$ cat src/rtl/cpu_types_pkg.sv
// Shared types for the MIPS fetch path: word type, fetch FSM states and PC reset default.
package cpu_types_pkg;

    localparam int unsigned WORD_W   = 32;
    localparam int unsigned IMM_W    = 16;
    localparam int unsigned JIDX_W   = 26;

    typedef logic [WORD_W-1:0] word_t;

    typedef enum logic [1:0] {
        FETCH  = 2'd0,
        DATA   = 2'd1,
        HALTED = 2'd2
    } fetch_state_t;

    localparam word_t PC_RESET_DEFAULT = 32'h0000_0000;

    // Sign-extended branch immediate, already scaled to a byte offset.
    function automatic word_t branch_offset(input logic [IMM_W-1:0] imm);
        return {{(WORD_W-IMM_W-2){imm[IMM_W-1]}}, imm, 2'b00};
    endfunction

endpackage

$ cat src/rtl/next_pc_calc.sv
// Combinational next-PC selection: JR, J/JAL, taken branch, else sequential.
// Build option: PC_ALIGN_MASK_EN forces JR targets onto a word boundary.
module next_pc_calc
    import cpu_types_pkg::*;
(
    input  word_t                    pc_plus4,
    input  logic [JIDX_W-1:0]        inst,      // jump-index field; low 16 bits are the branch immediate
    input  word_t                    rdat1,
    input  logic                     zero,
    input  logic                     Jump,
    input  logic                     JAL,
    input  logic                     Jump2Reg,
    input  logic                     PCSrc,
    input  logic                     BNE,
    output word_t                    next_pc
);

    word_t jr_target;
    word_t jump_target;
    word_t branch_target;
    logic  branch_taken;

`ifdef PC_ALIGN_MASK_EN
    assign jr_target = rdat1 & ~word_t'(3);
`else
    assign jr_target = rdat1;
`endif

    assign jump_target   = {pc_plus4[WORD_W-1:WORD_W-4], inst, 2'b00};
    assign branch_target = pc_plus4 + branch_offset(inst[IMM_W-1:0]);
    assign branch_taken  = PCSrc & (zero ^ BNE);

    // JAL is a jump that also links, so it takes the jump target as well.
    always_comb begin
        next_pc = pc_plus4;
        if (Jump2Reg) begin
            next_pc = jr_target;
        end else if (Jump | JAL) begin
            next_pc = jump_target;
        end else if (branch_taken) begin
            next_pc = branch_target;
        end
    end

endmodule

$ cat src/rtl/pc_fetch_unit.sv
// Program counter, instruction fetch and data-request sequencing for the MIPS core.
// Build option: PC_ALIGN_MASK_EN (see next_pc_calc) word-aligns JR targets.
module pc_fetch_unit
    import cpu_types_pkg::*;
#(
    parameter word_t PC_INIT = PC_RESET_DEFAULT
) (
    input  logic        CLK,
    input  logic        RST,
    input  logic        ihit,
    input  logic        dhit,
    input  word_t       imemload,
    input  logic        Jump,
    input  logic        JAL,
    input  logic        Jump2Reg,
    input  logic        PCSrc,
    input  logic        BNE,
    input  logic        halt,
    input  logic        dREN_req,
    input  logic        dWEN_req,
    input  logic        zero,
    input  word_t       rdat1,
    output word_t       inst,
    output word_t       pc,
    output word_t       pc_plus4,
    output logic        iREN,
    output logic        dREN,
    output logic        dWEN,
    output logic        retire,
    output logic        halted
);

    fetch_state_t state_q, state_d;
    word_t        pc_q, pc_d;
    word_t        ir_q, ir_d;
    logic         dren_q, dren_d;
    logic         dwen_q, dwen_d;
    logic         halted_q, halted_d;
    word_t        next_pc;

    // Fetch shows the live memory word; otherwise the latched word is held steady.
    assign inst     = (state_q == FETCH) ? imemload : ir_q;
    assign iREN     = (state_q == FETCH);
    assign pc_plus4 = pc_q + word_t'(4);

    assign pc     = pc_q;
    assign dREN   = dren_q;
    assign dWEN   = dwen_q;
    assign halted = halted_q;

    next_pc_calc u_next_pc (
        .pc_plus4 (pc_plus4),
        .inst     (inst[JIDX_W-1:0]),
        .rdat1    (rdat1),
        .zero     (zero),
        .Jump     (Jump),
        .JAL      (JAL),
        .Jump2Reg (Jump2Reg),
        .PCSrc    (PCSrc),
        .BNE      (BNE),
        .next_pc  (next_pc)
    );

    always_ff @(posedge CLK or posedge RST) begin
        if (RST) begin
            state_q  <= FETCH;
            pc_q     <= PC_INIT;
            ir_q     <= '0;
            dren_q   <= 1'b0;
            dwen_q   <= 1'b0;
            halted_q <= 1'b0;
        end else begin
            state_q  <= state_d;
            pc_q     <= pc_d;
            ir_q     <= ir_d;
            dren_q   <= dren_d;
            dwen_q   <= dwen_d;
            halted_q <= halted_d;
        end
    end

    always_comb begin
        state_d  = state_q;
        pc_d     = pc_q;
        ir_d     = ir_q;
        dren_d   = dren_q;
        dwen_d   = dwen_q;
        halted_d = halted_q;
        retire   = 1'b0;

        unique case (state_q)
            FETCH: begin
                if (ihit) begin
                    if (halt) begin
                        state_d  = HALTED;
                        halted_d = 1'b1;
                        ir_d     = imemload;
                    end else if (dREN_req | dWEN_req) begin
                        // A store wins when both requests are decoded.
                        state_d = DATA;
                        ir_d    = imemload;
                        dren_d  = dREN_req & ~dWEN_req;
                        dwen_d  = dWEN_req;
                    end else begin
                        retire = 1'b1;
                        pc_d   = next_pc;
                    end
                end
            end
            DATA: begin
                if (dhit) begin
                    state_d = FETCH;
                    retire  = 1'b1;
                    pc_d    = next_pc;
                    dren_d  = 1'b0;
                    dwen_d  = 1'b0;
                end
            end
            HALTED: begin
                dren_d = 1'b0;
                dwen_d = 1'b0;
            end
            default: begin
                state_d = FETCH;
            end
        endcase
    end

endmodule

$ cat config.mk
export PLATFORM = ihp-sg13g2
export DESIGN_NAME = pc_fetch_unit
export DESIGN_NICKNAME = d
export VERILOG_FILES = /design/src/rtl/cpu_types_pkg.sv /design/src/rtl/next_pc_calc.sv /design/src/rtl/pc_fetch_unit.sv
export SDC_FILE = /design/constraint.sdc
export NUM_CORES = 1
export LEC_CHECK = 0
export ABC_AREA = 0
export BUFFER_PORTS_ARGS = -buffer_cell sg13g2_buf_2
export CAP_MARGIN = 5
export CORE_MARGIN = 20
export CORE_UTILIZATION = 57
export CTS_CLUSTER_DIAMETER = 60
export DETAILED_ROUTE_END_ITERATION = 10
export PLACE_DENSITY = 0.84
export SLEW_MARGIN = 30
export SYNTH_ARGS = -nofsm -noshare
export SYNTH_HDL_FRONTEND = slang
export SYNTH_HIERARCHICAL = 1
export SYNTH_SLANG_ARGS = --single-unit
$ cat constraint.sdc
create_clock -name CLK -period 3 [get_ports CLK]
set_input_delay 0.3 -clock CLK [delete_from_list [all_inputs] [get_ports CLK]]
set_output_delay 0.3 -clock CLK [all_outputs]
set_load 0.01 [all_outputs]
# Word level (Yosys, flattened, before mapping)
# Index checks and enable logic that the tools add are counted.
[classes]
addsub = 2
eq_ne = 8
mux = 30
bitwise = 7
reduce_logical = 9
[ops]
columns = ["cell", "count"]
rows = [
  ["$mux 32", 10],
  ["$pmux 32 s2", 1],
  ["$add 32x3->32 const B", 1],
  ["$add 32x32->32", 1],
  ["$mux 1", 11],
  ["$reduce_and 5->1", 2],
  ["$mux 2", 4],
  ["$ne 2x2->1 const B", 4],
  ["$pmux 1 s3", 2],
  ["$pmux 2 s3", 1],
  ["$reduce_and 3->1", 2],
  ["$reduce_and 4->1", 1],
  ["$reduce_bool 2->1", 2],
  ["$ne 3x2->1 const B", 1],
  ["$reduce_bool 3->1", 1],
  ["$and 1x1->1", 2],
  ["$eq 2x1->1 const B", 1],
  ["$eq 2x2->1 const B", 1],
  ["$logic_not 2->1", 1],
  ["$ne 2x1->1 const B", 1],
  ["$not 1->1", 2],
  ["$or 1x1->1", 2],
  ["$pmux 1 s2", 1],
  ["$xor 1x1->1", 1],
]
[word_totals]
reg_bits = 69
inputBits = 77
output_inout_bits = 101

# Depth between registers and ports, before layout
# Gate-level depths: netlist of the first run.
[depth]
ltp_word = 10
mapped_depth = 19

# Modules after synthesis
# Netlist of the first run, hierarchy kept.
[modules_own_cells]
columns = ["module", "n_inst", "cells_each", "area_each_um2", "seq_area_each_um2"]
rows = [
  ["pc_fetch_unit", 1, 288, 6441.1, 3380.2],
  ["next_pc_calc", 1, 529, 5273.2, 0.0],
]

# Worst setup path after synthesis of the first run
# Ideal clock, no wire load.
[synth_timing]
path_kind = "register to register"
start = "register pc_q[2], in the netlist pc[2]"
end = "register pc_q[27], in the netlist pc[27]"
arrival_time_ps = 2483
t_required_ps = 2878
setup_slack_ps = 395
path_stages_with_launch = 18
path_cell_list = "dfrbpq_1 > nand4_1 > buf_2 > nor4_2 > nand3_1 > xnor2_1 > buf_1 > or2_1 > nor3_1 > a21o_1 > and4_1 > buf_1 > and2_1 > a22oi_1 > and3_1 > nor4_1 > a221oi_1 > mux2_1"
[synth_via]
elab_chain_len = 9
word_cells_on_any_way = 10
cone_classes = "add/sub: 2; mux: 8"
[synth_rtl]
columns = ["element", "line", "source"]
rows = [
  ["from (decl)", "pc_fetch_unit.sv:34", "word_t pc_q, pc_d;"],
  ["from (signal assigned)", "pc_fetch_unit.sv:74", "pc_q <= pc_d;"],
  ["$add 32x3->32 *", "pc_fetch_unit.sv:44", "assign pc_plus4 = pc_q + word_t'(4);"],
  ["named net pc_plus4[20]", "pc_fetch_unit.sv:25", "output word_t pc_plus4,"],
  ["$add 32x32->32 *", "next_pc_calc.sv:30", "assign branch_target = pc_plus4 + branch_offset(inst[IMM_W-1:0]);"],
  ["$mux 32 *", "next_pc_calc.sv:40", "end else if (branch_taken) begin"],
  ["$mux 32 *", "next_pc_calc.sv:38", "end else if (Jump | JAL) begin"],
  ["$mux 32 *", "next_pc_calc.sv:36", "if (Jump2Reg) begin"],
  ["named net next_pc[27]", "pc_fetch_unit.sv:39", "word_t next_pc;"],
  ["$mux 32", "pc_fetch_unit.sv:98", "end else if (dREN_req | dWEN_req) begin"],
  ["$mux 32", "pc_fetch_unit.sv:94", "if (halt) begin"],
  ["$mux 32", "pc_fetch_unit.sv:93", "if (ihit) begin"],
  ["$pmux 32 s2 *", "pc_fetch_unit.sv:91", "unique case (state_q)"],
]
# The timed path passes the listed nets; every way through them passes the cells marked *. The select of a mux whose other input is x is not followed.
# A chain may end at the register's enable or synchronous reset.

# Worst setup path after layout of the first run
[layout_timing]
start = "register pc_q[2], in the netlist pc[2]"
end = "register pc_q[29], in the netlist pc[29]"
[layout_via]
elab_chain_len = 9
word_cells_on_any_way = 10
cone_classes = "add/sub: 2; mux: 8"
[layout_rtl]
columns = ["element", "line"]
rows = [
  ["$add 32x3->32 *", "pc_fetch_unit.sv:44"],
  ["$add 32x32->32", "next_pc_calc.sv:30"],
  ["$mux 32", "next_pc_calc.sv:40"],
  ["$mux 32 *", "next_pc_calc.sv:38"],
  ["$mux 32 *", "next_pc_calc.sv:36"],
  ["named net next_pc[29]", "pc_fetch_unit.sv:39"],
  ["$mux 32", "pc_fetch_unit.sv:98"],
  ["$mux 32", "pc_fetch_unit.sv:94"],
  ["$mux 32", "pc_fetch_unit.sv:93"],
  ["$pmux 32 s2 *", "pc_fetch_unit.sv:91"],
]
# Marked as above.

==> summary.md, run 1 <==
| Metric | Value |
|---|---|
| Post-layout util | `70.2%` |
| Worst Path Buf+Inv | `1` |
| Required time worst endpoint | `3.18 ns` |
| Metal3 usage | `19.4%` |
| Busiest grt layer | `Metal2` |
| Antenna violations before repair | `0` |
| Most frequent cells in the layout | `buf_2, mux2_1, buf_1, o21ai_1, dfrbpq_1` |
| Overflow after GRT | `0` |
| Worst Hold Class | `in2reg` |
| Later-pin clock latency in the skew report | `0.30 ns` |
| Num ports | `178` |
| Global-route usage over all layers | `12.0%` |
| Initial Util | `58.6%` |
| CTS Root Buffer Type | `buf_8` |
| Slew Viols, Final | `0` |
| PnR Total Power | `6.81 mW` |
| Leak pwr | `464 nW` |
| Max Freq | `356 MHz` |
| Number of diodes | `0` |
| Die height | `183 um` |
| Share of the yosys chip area belonging to registers | `28.9%` |
| Pin count of the biggest net entering global routing | `17` |
| Mapped cell area | `0.0117 mm2` |
| Cells after Synth | `817` |
| First-pass GRT wire length | `46200 um` |
| Gpl congestion | `0.584` |
| Yosys warnings | `4` |
| WP data arrival | `2.99 ns` |
| Power per cell area | `485 mW/mm2` |
| Area share of and/or/nand/nor cells after synthesis | `23.2%` |
| Clock tree from TritonCTS | `built` |
| Core area | `0.0200 mm2` |
| VDD IR-drop max | `0.00732 V` |
| Period utilization | `93.6%` |
| XOR/XNOR Fraction of Synth Area | `4.58%` |
| Max_cap viols | `0` |
| Largest family of logic cells by synthesized area | `simple AND/OR/NAND/NOR gates` |
| Post-synthesis mux area share | `20.2%` |
| Clock Sinks | `69` |
| Die Wd | `183 um` |
| Crit path capture type | `flip-flop` |
| Max incr delay on CP | `0.25 ns` |
| WL/cell | `29.2 um` |
| CP dominant cell by count | `a221oi_1` |
| Std cell rows | `37` |
| Max_slew headroom | `82.0%` |
| Post-route setup TNS | `0 ns` |
| Syn-to-layout area delta | `19.8%` |
| Worst setup path class | `reg2reg` |
| Yosys reg bits | `69` |
| Via count | `6881` |
| Final hold slack | `0.205 ns` |
| Synth Net Count | `894` |
| Routed WL | `30400 um` |
| Crit path max fanout | `7` |
| Most common cell after layout, fill and taps aside | `buf_2` |
| RSZ-0062 raised after global routing | `false` |
| Finished Layout Cells | `1040` |
| Max-fanout violation count | `1` |
| DR pass1 iterations | `4` |
| Reg-to-reg startpoint | `pc[2]` |
| Post-layout nets | `1108` |
| Distinct cell type count after synthesis | `38` |
| Crit-path cells | `nand4_1 > buf_1 > nor3_1 > nand2_1 > xnor2_1 > a21oi_1 > a221oi_1 > nand4_1 > a221oi_1 > a221oi_1 > nor4_2 > nor3_1 > o21ai_1 > mux2_1 > nand2_1 > mux2_1` |
| Slowest CP cell | `dfrbpq_1` |
| Final ANT Viol Nets | `0` |
| IO buf count | `177` |
| Hold Vio Cnt, Final | `0` |
| Total CTS buffers | `17` |
| Vias in the first global route | `6678` |
| Syn avg cell area | `14.3 um2` |
| Compound-Gate Fraction of Synth Area | `14.5%` |
| Layout Skew | `0.00936 ns` |
| CP startpoint | `pc[2]` |
| Status | `complete, but fails checks` |
| Well-Tap Cells | `0` |
| Setup-failing EPs final | `0` |
| Failing checks | `max-fanout violations` |
| H-tree lvl count | `4` |
| Die area | `0.0336 mm2` |
| Worst-margin pin slew | `0.451 ns` |
| CP delay by family, top | `simple AND/OR/NAND/NOR gates` |
| Layout cell share with drive strength beyond 1 | `20.9%` |
| Cell total after placement | `1008` |
| Vias/cell | `6.62` |
| Clk slew on worst S/H paths | `0.03 ns` |
| Initial DRC Count | `488` |
| Min cycle time layout | `2.81 ns` |
| Clock buffer depth | `2` |
| Hold bufs inserted after CTS | `0` |
| Drt drc | `0` |
| Critical path launch point type | `flip-flop` |
| Final HPWL DP | `24300 um` |
| GRT Metal4 Usage | `0.175%` |
| Hold Startpoint | `imemload[21]` |
| Metal2 GRT Util | `29.6%` |
## cell type report
class,count,area [um2]
clock buffer,17,749
timing repair buffer,271,2300
inverter,40,220
sequential,69,3380
multi-input combinational,632,7330
clock inverter,11,59.9
fill,984,5970
## state kept, by name (all words and copies together) (netlist names)
name     flops
pc          32
state_q      2
dREN         1
ir_q        32
dWEN         1
halted       1
## metrics by stage
stage	instance area [um2]	setup slack (ns)
after floorplan	11700	0.395
after global placement	13200	0.276
after detailed placement	13200	0.184
after CTS	14000	0.169
after global routing	14000	0.0101
final	14000	0.193
## logic make-up after synthesis
| family | count (synthesis) |
|---|---|
| buffers and inverters | 116 |
| xor gates and xnor gates | 37 |
| DFF | 69 |
| muxes | 130 |
| AOI/OAI and AO/OA | 165 |
| and+or+nand+nor | 300 |
## report_power, final
group          total, mW  internal [mW]  switching (mW)
Clock               1.17          0.808           0.359
Combinational       3.56           1.57            1.99
Sequential          2.08           1.82           0.260
Total               6.81           4.20            2.61
## final timing paths
path	to	slack [ns]	cells after the start
max reg2reg	pc[29]	0.19	16
min reg2reg	halted	0.28	1
min	ir_q[21]	0.20	2
max in group asynchronous	ir_q[28]	2.06	4
min in group asynchronous	ir_q[4]	0.36	2
max	pc[29]	0.19	16
## cells in the mapped netlist
| cell | number | area share [%] |
|---|---|---|
| or2_1 | 9 | 0.70 |
| buf_1 | 48 | 3.0 |
| or4_1 | 3 | 0.37 |
| nand2b_1 | 11 | 0.85 |
| nor4_1 | 14 | 1.3 |
| o21ai_1 | 76 | 5.9 |
| buf_4 | 13 | 1.6 |
| buf_2 | 8 | 0.62 |
| or3_1 | 4 | 0.43 |
| a221oi_1 | 17 | 2.1 |
| and2_1 | 19 | 1.5 |
| nor3_1 | 22 | 1.7 |
| a21oi_2 | 5 | 0.62 |
| nand3b_1 | 7 | 0.76 |
| nand3_1 | 40 | 3.1 |
| xor2_1 | 8 | 0.99 |
| nor2b_1 | 10 | 0.77 |
| and3_1 | 7 | 0.76 |
| mux2_1 | 125 | 19 |
| dfrbpq_1 | 69 | 29 |
| xnor2_1 | 29 | 3.6 |
| nor3_2 | 1 | 0.14 |
| a22oi_1 | 34 | 3.1 |
| nor4_2 | 2 | 0.37 |
| a21o_1 | 6 | 0.65 |
| inv_1 | 39 | 1.8 |
| nor2_1 | 60 | 3.7 |
| and4_1 | 4 | 0.50 |
| buf_8 | 6 | 1.2 |
| nand2_2 | 1 | 0.093 |
| nor2_2 | 2 | 0.19 |
| buf_16 | 1 | 0.39 |
| mux2_2 | 5 | 0.85 |
| or3_2 | 1 | 0.12 |
| a21oi_1 | 27 | 2.1 |
| nand2_1 | 61 | 3.8 |
| inv_2 | 1 | 0.062 |
| nand4_1 | 22 | 2.0 |
## timing repair
item,CTS,global route
setup buffers,0,4
setup endpoints to repair,0,4
gates resized for setup,0,2
## worst reg2reg max path, delay by kind of cell, from the launching register on
family,cells,stage delay (ns)
multiplexers,2,0.28
AND/OR/NAND/NOR,7,0.94
AO/OA/AOI/OAI,5,0.87
buffers and inverters,1,0.18
flip-flops,1,0.25
XOR/XNOR,1,0.18
## routing by layer
metal / share of wire (%) / routed length (um) / up-vias
Metal2: 49 / 14700 / 3222
Metal1: - / - / 3394
Metal3: 46 / 14100 / 261
Metal5: 0.18 / 54 / -
Metal4: 4.9 / 1480 / 4
No activity file was read; power rests on OpenSTA's default activity.
==> run 2, diff against run 1 <==
--- a/config.mk
+++ b/config.mk
@@ -13,6 +13,7 @@
 export CTS_CLUSTER_DIAMETER = 60
 export DETAILED_ROUTE_END_ITERATION = 10
 export PLACE_DENSITY = 0.84
+export REMOVE_ABC_BUFFERS = 1
 export SLEW_MARGIN = 30
 export SYNTH_ARGS = -nofsm -noshare
 export SYNTH_HDL_FRONTEND = slang
==> run 2 against run 1 <==
  * The flow still finishes with violations (max-fanout violations)
  * First-iteration DRC count up 0.20%
  * Sequential share of layout area down 0.12 points
  * Wire length down 3.3%
  * Non-clock buffer count up 7
  * Combinational power about the same
  * Final cell count up 0.67%
  * Clock power about the same
  * Critical path type unchanged
  * Largest cell class unchanged
  * Largest power group unchanged
==> summary.md, run 2 (synthesis results as in run 1) <==
| Metric | Value |
|---|---|
| Well-Tap Cells | `0 (unchanged)` |
| Period utilization | `95.2% (+1.6 points)` |
| Cell total after placement | `1002 (-0.60%)` |
| WP data arrival | `3.04 ns (+0.05 ns)` |
| Pin count of the biggest net entering global routing | `17 (unchanged)` |
| Most frequent cells in the layout | `buf_2, mux2_1, buf_1, o21ai_1, dfrbpq_1` |
| Vias/cell | `6.40 (-3.3%)` |
| Metal2 WL | `14400 um (-2.4%)` |
| Max_cap viols | `0 (unchanged)` |
| Critical path launch point type | `flip-flop` |
| Hold Vio Cnt, Final | `0 (unchanged)` |
| WL/cell | `28.0 um (-3.9%)` |
| Clk slew on worst S/H paths | `0.03 ns (about the same)` |
| Post-layout util | `70.5% (+0.35 points)` |
| IO buf count | `177 (unchanged)` |
| Seq pwr share | `30.8% (+0.3 points)` |
| Metal4 wire length | `1280 um (-14%)` |
| Clock Sinks | `69 (unchanged)` |
| Leak pwr | `464 nW (about the same)` |
| VDD IR-drop max | `0.00985 V (+35%)` |
| Highest Signal Layer | `Metal4` |
| Net Sw Frac | `37.7% (-0.60 points)` |
| Int Pwr | `4.22 mW (+0.51%)` |
| Total CTS buffers | `17 (unchanged)` |
| Worst setup path class | `reg2reg` |
| Gpl congestion | `0.584 (unchanged)` |
| Crit Reg-Reg Endpoint | `pc[27]` |
| Max_slew headroom | `79.2% (-2.8 points)` |
| Worst R2R Setup Slack | `0.14 ns (-0.05 ns)` |
| Post-route setup TNS | `0 ns (unchanged)` |
| Setup-failing EPs final | `0 (unchanged)` |
| Required time worst endpoint | `3.18 ns (about the same)` |
| Crit path max fanout | `8 (+1)` |
| Placed cell areas | `0.0132 mm2 (-0.18%)` |
| Pre-CTS setup slack | `0.0343 ns (-0.150 ns)` |
| Initial DRC Count | `489 (+0.20%)` |
| Die Wd | `183 um (unchanged)` |
| Final HPWL DP | `23600 um (-3.1%)` |
| Comb power frac | `52.2% (about the same)` |
| Die area | `0.0336 mm2 (unchanged)` |
| Finished Layout Cells | `1047 (+0.67%)` |
| Layout Skew | `0.00969 ns (+0.000326 ns)` |
| Final ANT Viol Nets | `0 (unchanged)` |
| Routed WL | `29400 um (-3.3%)` |
| Min cycle time layout | `2.86 ns (+0.0482 ns)` |
| Endpoint, Worst Hold | `dREN` |
| Hold Startpoint | `dREN_req` |
| Layout cell share with drive strength beyond 1 | `21.4% (+0.53 points)` |
| CTS Root Buffer Type | `buf_8` |
| Max-fanout violation count | `1 (unchanged)` |
| Die height | `183 um (unchanged)` |
| Failing checks | `max-fanout violations` |
| Worst Hold Class | `in2reg` |
| Metal3 routed WL | `13700 um (-2.8%)` |
| Worst reg2reg path depth | `16 (unchanged)` |
| Number of diodes | `0 (unchanged)` |
| Vias in the first global route | `6600 (-1.2%)` |
| Num ports | `178 (unchanged)` |
| Worst-margin pin slew | `0.521 ns (+0.0704 ns)` |
| Antenna violations before repair | `0 (unchanged)` |
| Clock tree from TritonCTS | `built` |
| Power per cell area | `480 mW/mm2 (-0.96%)` |
| Initial Util | `58.6% (unchanged)` |
| H-tree lvl count | `4 (unchanged)` |
| Syn-to-layout area delta | `20.4%` |
| P_sw | `2.56 mW (-2.0%)` |
| Std cell rows | `37 (unchanged)` |
| DR pass1 iterations | `5 (+1)` |
| Max Freq | `350 MHz (-1.7%)` |
| Post-layout nets | `1115 (+0.63%)` |
| Clk pwr share | `17.0% (about the same)` |
| Core area | `0.0200 mm2 (unchanged)` |
| Final hold slack | `0.201 ns (-0.00365 ns)` |
| Reg-to-reg startpoint | `pc[2]` |
| Crit path capture type | `flip-flop` |
| Global-route usage over all layers | `11.5% (-0.57 points)` |
| PnR Total Power | `6.78 mW (-0.46%)` |
| Drt drc | `0 (unchanged)` |
| Later-pin clock latency in the skew report | `0.30 ns (about the same)` |
| Most common cell after layout, fill and taps aside | `buf_2` |
| Fill count | `964 (-2.0%)` |
| Overflow after GRT | `0 (unchanged)` |
| First-pass GRT wire length | `44300 um (-4.2%)` |
| Slew Viols, Final | `0 (unchanged)` |
| Status | `complete, but fails checks` |
| Setup WS post-layout | `0.145 ns (-0.0482 ns)` |
| Finished Cell Area | `0.0141 mm2 (+0.50%)` |
| Worst Hold Depth | `3 (+1)` |
| Via count | `6700 (-2.6%)` |
| Clock buffer depth | `2 (unchanged)` |
-- run 2: cell count changes in the layout (fill, tap and decap cells not counted) --
cell    before  now
nor4_2       3    2
buf_1       90   91
nor3_1      22   21
buf_4        1    0
nor3_2       1    2
buf_8        1    2
nor4_1      13   14
buf_2      180  186
nor2_2       2    3
nor2_1      60   59
-- run 2: worst max-delay path by stage --
stage               endpoint  cells after the start       start
floorplan             pc[26]                     13  state_q[0]
global placement      pc[27]                     15      pc[16]
global route          pc[29]                     15       pc[2]
detailed placement    pc[27]                     14      pc[16]
CTS                   pc[27]                     14      pc[16]
finish                pc[27]                     16       pc[2]
-- run 2: area by class of cell --
type	count	area (um2)	share of cell area (%)
clock buffer	17	749	5.31
clock inverter	11	59.9	0.424
inverter	40	220	1.56
multi-input combinational	632	7330	51.9
sequential	69	3380	24.0
timing repair buffer	278	2370	16.8
-- run 2: worst max-delay path, stage by stage (launching register included) --
cell	delay, ns
dfrbpq_1	0.28
nand4_1	0.22
buf_1	0.12
nor4_2	0.14
buf_2	0.16
nand2_1	0.08
xnor2_1	0.28
and4_1	0.24
and2_1	0.11
a21o_1	0.10
and4_1	0.24
and2_1	0.12
a22oi_1	0.11
and3_1	0.12
nor4_1	0.18
a221oi_1	0.12
mux2_1	0.13
-- run 2: layer usage --
| layer | up-vias | GRT usage (%) |
|---|---|---|
| Metal5 | - | 0 |
| Metal4 | 0 | 0.0538 |
| Metal3 | 245 | 19.3 |
| Metal2 | 3046 | 27.4 |
| Metal1 | 3409 | - |
-- run 2: power groups by stage --
stage	combinational, mW	clock [mW]	sequential, mW
after floorplan	2.29	0	2.06
after global placement	3.37	0	2.07
after CTS	3.45	1.17	2.08
after global routing	3.84	1.20	2.13
after detailed placement	3.43	0	2.09
final	3.54	1.16	2.09
-- run 2: repair_timing --
item / CTS / global route
endpoints found under the setup margin: 0 / 19
hold endpoints to repair: 0 / 0
gates resized for setup: 0 / 4
hold buffers: 0 / 0
setup buffers: 0 / 17
==> run 3, diff against run 2 <==
--- a/config.mk
+++ b/config.mk
@@ -9,10 +9,10 @@
 export BUFFER_PORTS_ARGS = -buffer_cell sg13g2_buf_2
 export CAP_MARGIN = 5
 export CORE_MARGIN = 20
-export CORE_UTILIZATION = 57
+export CORE_UTILIZATION = 51
 export CTS_CLUSTER_DIAMETER = 60
 export DETAILED_ROUTE_END_ITERATION = 10
-export PLACE_DENSITY = 0.84
+export PLACE_DENSITY = 0.79
 export REMOVE_ABC_BUFFERS = 1
 export SLEW_MARGIN = 30
 export SYNTH_ARGS = -nofsm -noshare
==> constraint.sdc (replaced) <==
create_clock -name CLK -period 2.52 [get_ports CLK]
set_input_delay 0.252 -clock CLK [delete_from_list [all_inputs] [get_ports CLK]]
set_output_delay 0.252 -clock CLK [all_outputs]
set_load 0.01 [all_outputs]
==> run 3 against run 2 <==
  * The run ends with max-fanout violations, negative setup slack unresolved
  * Die area up 9.1%
  * Fmax up 13%
  * Combinational power up 37%
  * Design area up 6.9%
  * Clock power up 21%
  * Non-clock buffer count up 97
  * Setup slack worse by 0.16 ns
  * Critical path depth up 1
  * Largest cell class unchanged
  * Largest power group unchanged
==> summary.md, run 3 (synthesis results as in run 1) <==
| Metric | Value |
|---|---|
| Gpl congestion | `0.572 (-2.0%)` |
| Antenna violations before repair | `0 (unchanged)` |
| Max_cap viols | `0 (unchanged)` |
| Max-fanout violation count | `1 (unchanged)` |
| Well-Tap Cells | `0 (unchanged)` |
| Clock tree from TritonCTS | `built` |
| Die area | `0.0367 mm2 (+9.1%)` |
| Total CTS buffers | `17 (unchanged)` |
| Slew Viols, Final | `0 (unchanged)` |
| Num ports | `178 (unchanged)` |
| Status | `complete, but fails checks` |
| Vias/cell | `6.32 (-1.2%)` |
| CP dominant cell by count | `a221oi_1` |
| Worst setup path class | `reg2reg` |
| PnR Total Power | `8.68 mW (+28%)` |
| Die Wd | `192 um (+4.5%)` |
| Clock Sinks | `69 (unchanged)` |
| Initial Util | `52.6% (-6.0 points)` |
| Final ANT Viol Nets | `0 (unchanged)` |
| Slowest CP cell | `a221oi_1` |
| Max incr delay on CP | `0.23 ns (-0.05 ns)` |
| Setup-failing EPs final | `2 (+2)` |
| Core area | `0.0223 mm2 (+11%)` |
| Initial DRC Count | `599 (+22%)` |
| WL/cell | `28.0 um (about the same)` |
| Crit path capture type | `flip-flop` |
| Via count | `7233 (+8.0%)` |
| Failing checks | `max-fanout violations, negative setup slack` |
| H-tree lvl count | `4 (unchanged)` |
| Std cell rows | `39 (+5.4%)` |
| Max_slew headroom | `85.8% (+6.6 points)` |
| Final HPWL DP | `25100 um (+6.7%)` |
| Number of diodes | `0 (unchanged)` |
| Crit path max fanout | `4 (-4)` |
| DR pass1 iterations | `4 (-1)` |
| Worst-margin pin slew | `0.356 ns (-0.165 ns)` |
| RSZ-0062 raised after global routing | `true` |
| Later-pin clock latency in the skew report | `0.30 ns (about the same)` |
| Critical path launch point type | `flip-flop` |
| Required time worst endpoint | `2.70 ns (-0.48 ns)` |
| WP data arrival | `2.71 ns (-0.33 ns)` |
| Power per cell area | `575 mW/mm2 (+20%)` |
| Die height | `192 um (+4.5%)` |
| Pre-CTS setup slack | `-0.0388 ns (-0.0731 ns)` |
| Vias in the first global route | `6750 (+2.3%)` |
| Fill count | `1140 (+18%)` |
| Min cycle time layout | `2.53 ns (-0.325 ns)` |
| CP delay by family, top | `simple AND/OR/NAND/NOR gates` |
| Hold Vio Cnt, Final | `0 (unchanged)` |
| Clock buffer depth | `2 (unchanged)` |
| Drt drc | `0 (unchanged)` |
| Most frequent cells in the layout | `buf_2, buf_1, mux2_1, o21ai_1, dfrbpq_1` |
| Worst Path Buf+Inv | `2 (unchanged)` |
| Clk slew on worst S/H paths | `0.03 ns (about the same)` |
| First-pass GRT wire length | `46000 um (+3.9%)` |
| Routed WL | `32100 um (+9.2%)` |
| Layout Skew | `0.0142 ns (+0.00454 ns)` |
| Pin count of the biggest net entering global routing | `17 (unchanged)` |
| Leak pwr | `549 nW (+18%)` |
| Worst Hold Class | `in2reg` |
| CTS Root Buffer Type | `buf_8` |
| Crit-path cells | `nand4_1 > nor3_2 > nand2_1 > xnor2_1 > a21oi_1 > a221oi_1 > nand4_1 > a221oi_1 > buf_1 > a221oi_1 > or3_1 > buf_1 > nand2_2 > a21oi_2 > mux2_1 > nand2_1 > mux2_1` |
| VDD IR-drop max | `0.0147 V (+49%)` |
| Sequential cell area | `0.00339 mm2 (+0.32%)` |
| IO buf count | `177 (unchanged)` |
| Max Freq | `395 MHz (+13%)` |
| Period utilization | `100% (+5.2 points)` |
| Most common cell after layout, fill and taps aside | `buf_2` |
| Post-layout util | `67.7% (-2.8 points)` |
| Overflow after GRT | `0 (unchanged)` |
| Multi-input logic area | `0.00748 mm2 (+2.0%)` |
| Layout cell share with drive strength beyond 1 | `24.0% (+2.6 points)` |
| Syn-to-layout area delta | `28.8%` |
| Post-layout nets | `1212 (+8.7%)` |
| Setup WS post-layout | `-0.0103 ns (-0.155 ns)` |
| Global-route usage over all layers | `11.0% (-0.43 points)` |
-- run 3: final timing paths --
kind                            slack, ns  depth (start not counted)     end     start
worst max-delay path                -0.01                         17  pc[19]     pc[4]
worst min-delay path                 0.14                          3    dWEN  dWEN_req
worst max register to register      -0.01                         17  pc[19]     pc[4]
worst min register to register       0.30                          2    dWEN      dWEN
max in group asynchronous            1.66                          4  pc[20]       RST
min in group asynchronous            0.31                          2    dWEN       RST
-- run 3: layer usage --
layer	wire, um	share of wire (%)	GRT usage (%)
Metal2	16100	50	27.1
Metal3	14300	45	17.7
Metal4	1660	5.2	0.406
Metal5	16	0.050	0
-- run 3: report_power, final --
part | internal (mW) | total, mW | switching (mW)
Combinational | 2.22 | 4.86 | 2.64
Sequential | 2.17 | 2.41 | 0.242
Clock | 0.963 | 1.40 | 0.441
-- run 3: area by class of cell --
cell class / instances / share of cell area (%)
Timing Repair Buffer: 375 / 21.1
Clock inverter: 11 / 0.397
Sequential cell: 69 / 22.5
Inverter: 40 / 1.46
Clock buffer: 17 / 4.97
Multi-Input combinational cell: 632 / 49.6
-- run 3: tightest hold or removal path, stage by stage --
cell and delay [ns]:
buf_2 0.07, nand3_1 0.04, o21ai_1 0.04
-- run 3: stage by stage --
| stage | instances | setup TNS, ns | cell area [um2] | hold slack, ns |
|---|---|---|---|---|
| 6_report | 1144 | -0.0172 | 15100 | 0.141 |
| 5_1_grt | 1144 | -1.47 | 15100 | 0.112 |
| 4_1_cts | 1097 | 0 | 14500 | 0.122 |
| 3_5_place_dp | 1067 | -0.0598 | 13700 | 0.294 |
| 3_3_place_gp | 1067 | 0 | 13700 | 0.272 |
| 2_1_floorplan | 741 | -50.44 | 10900 | 0.277 |
-- run 3: repair_timing --
| item | CTS | global route |
|---|---|---|
| hold buffers | 0 | 0 |
| gates cloned | 0 | 0 |
| endpoints found under the setup margin | 3 | 21 |
| gates resized for setup | 1 | 51 |
| pin swaps | 2 | 72 |
| setup buffers | 2 | 48 |
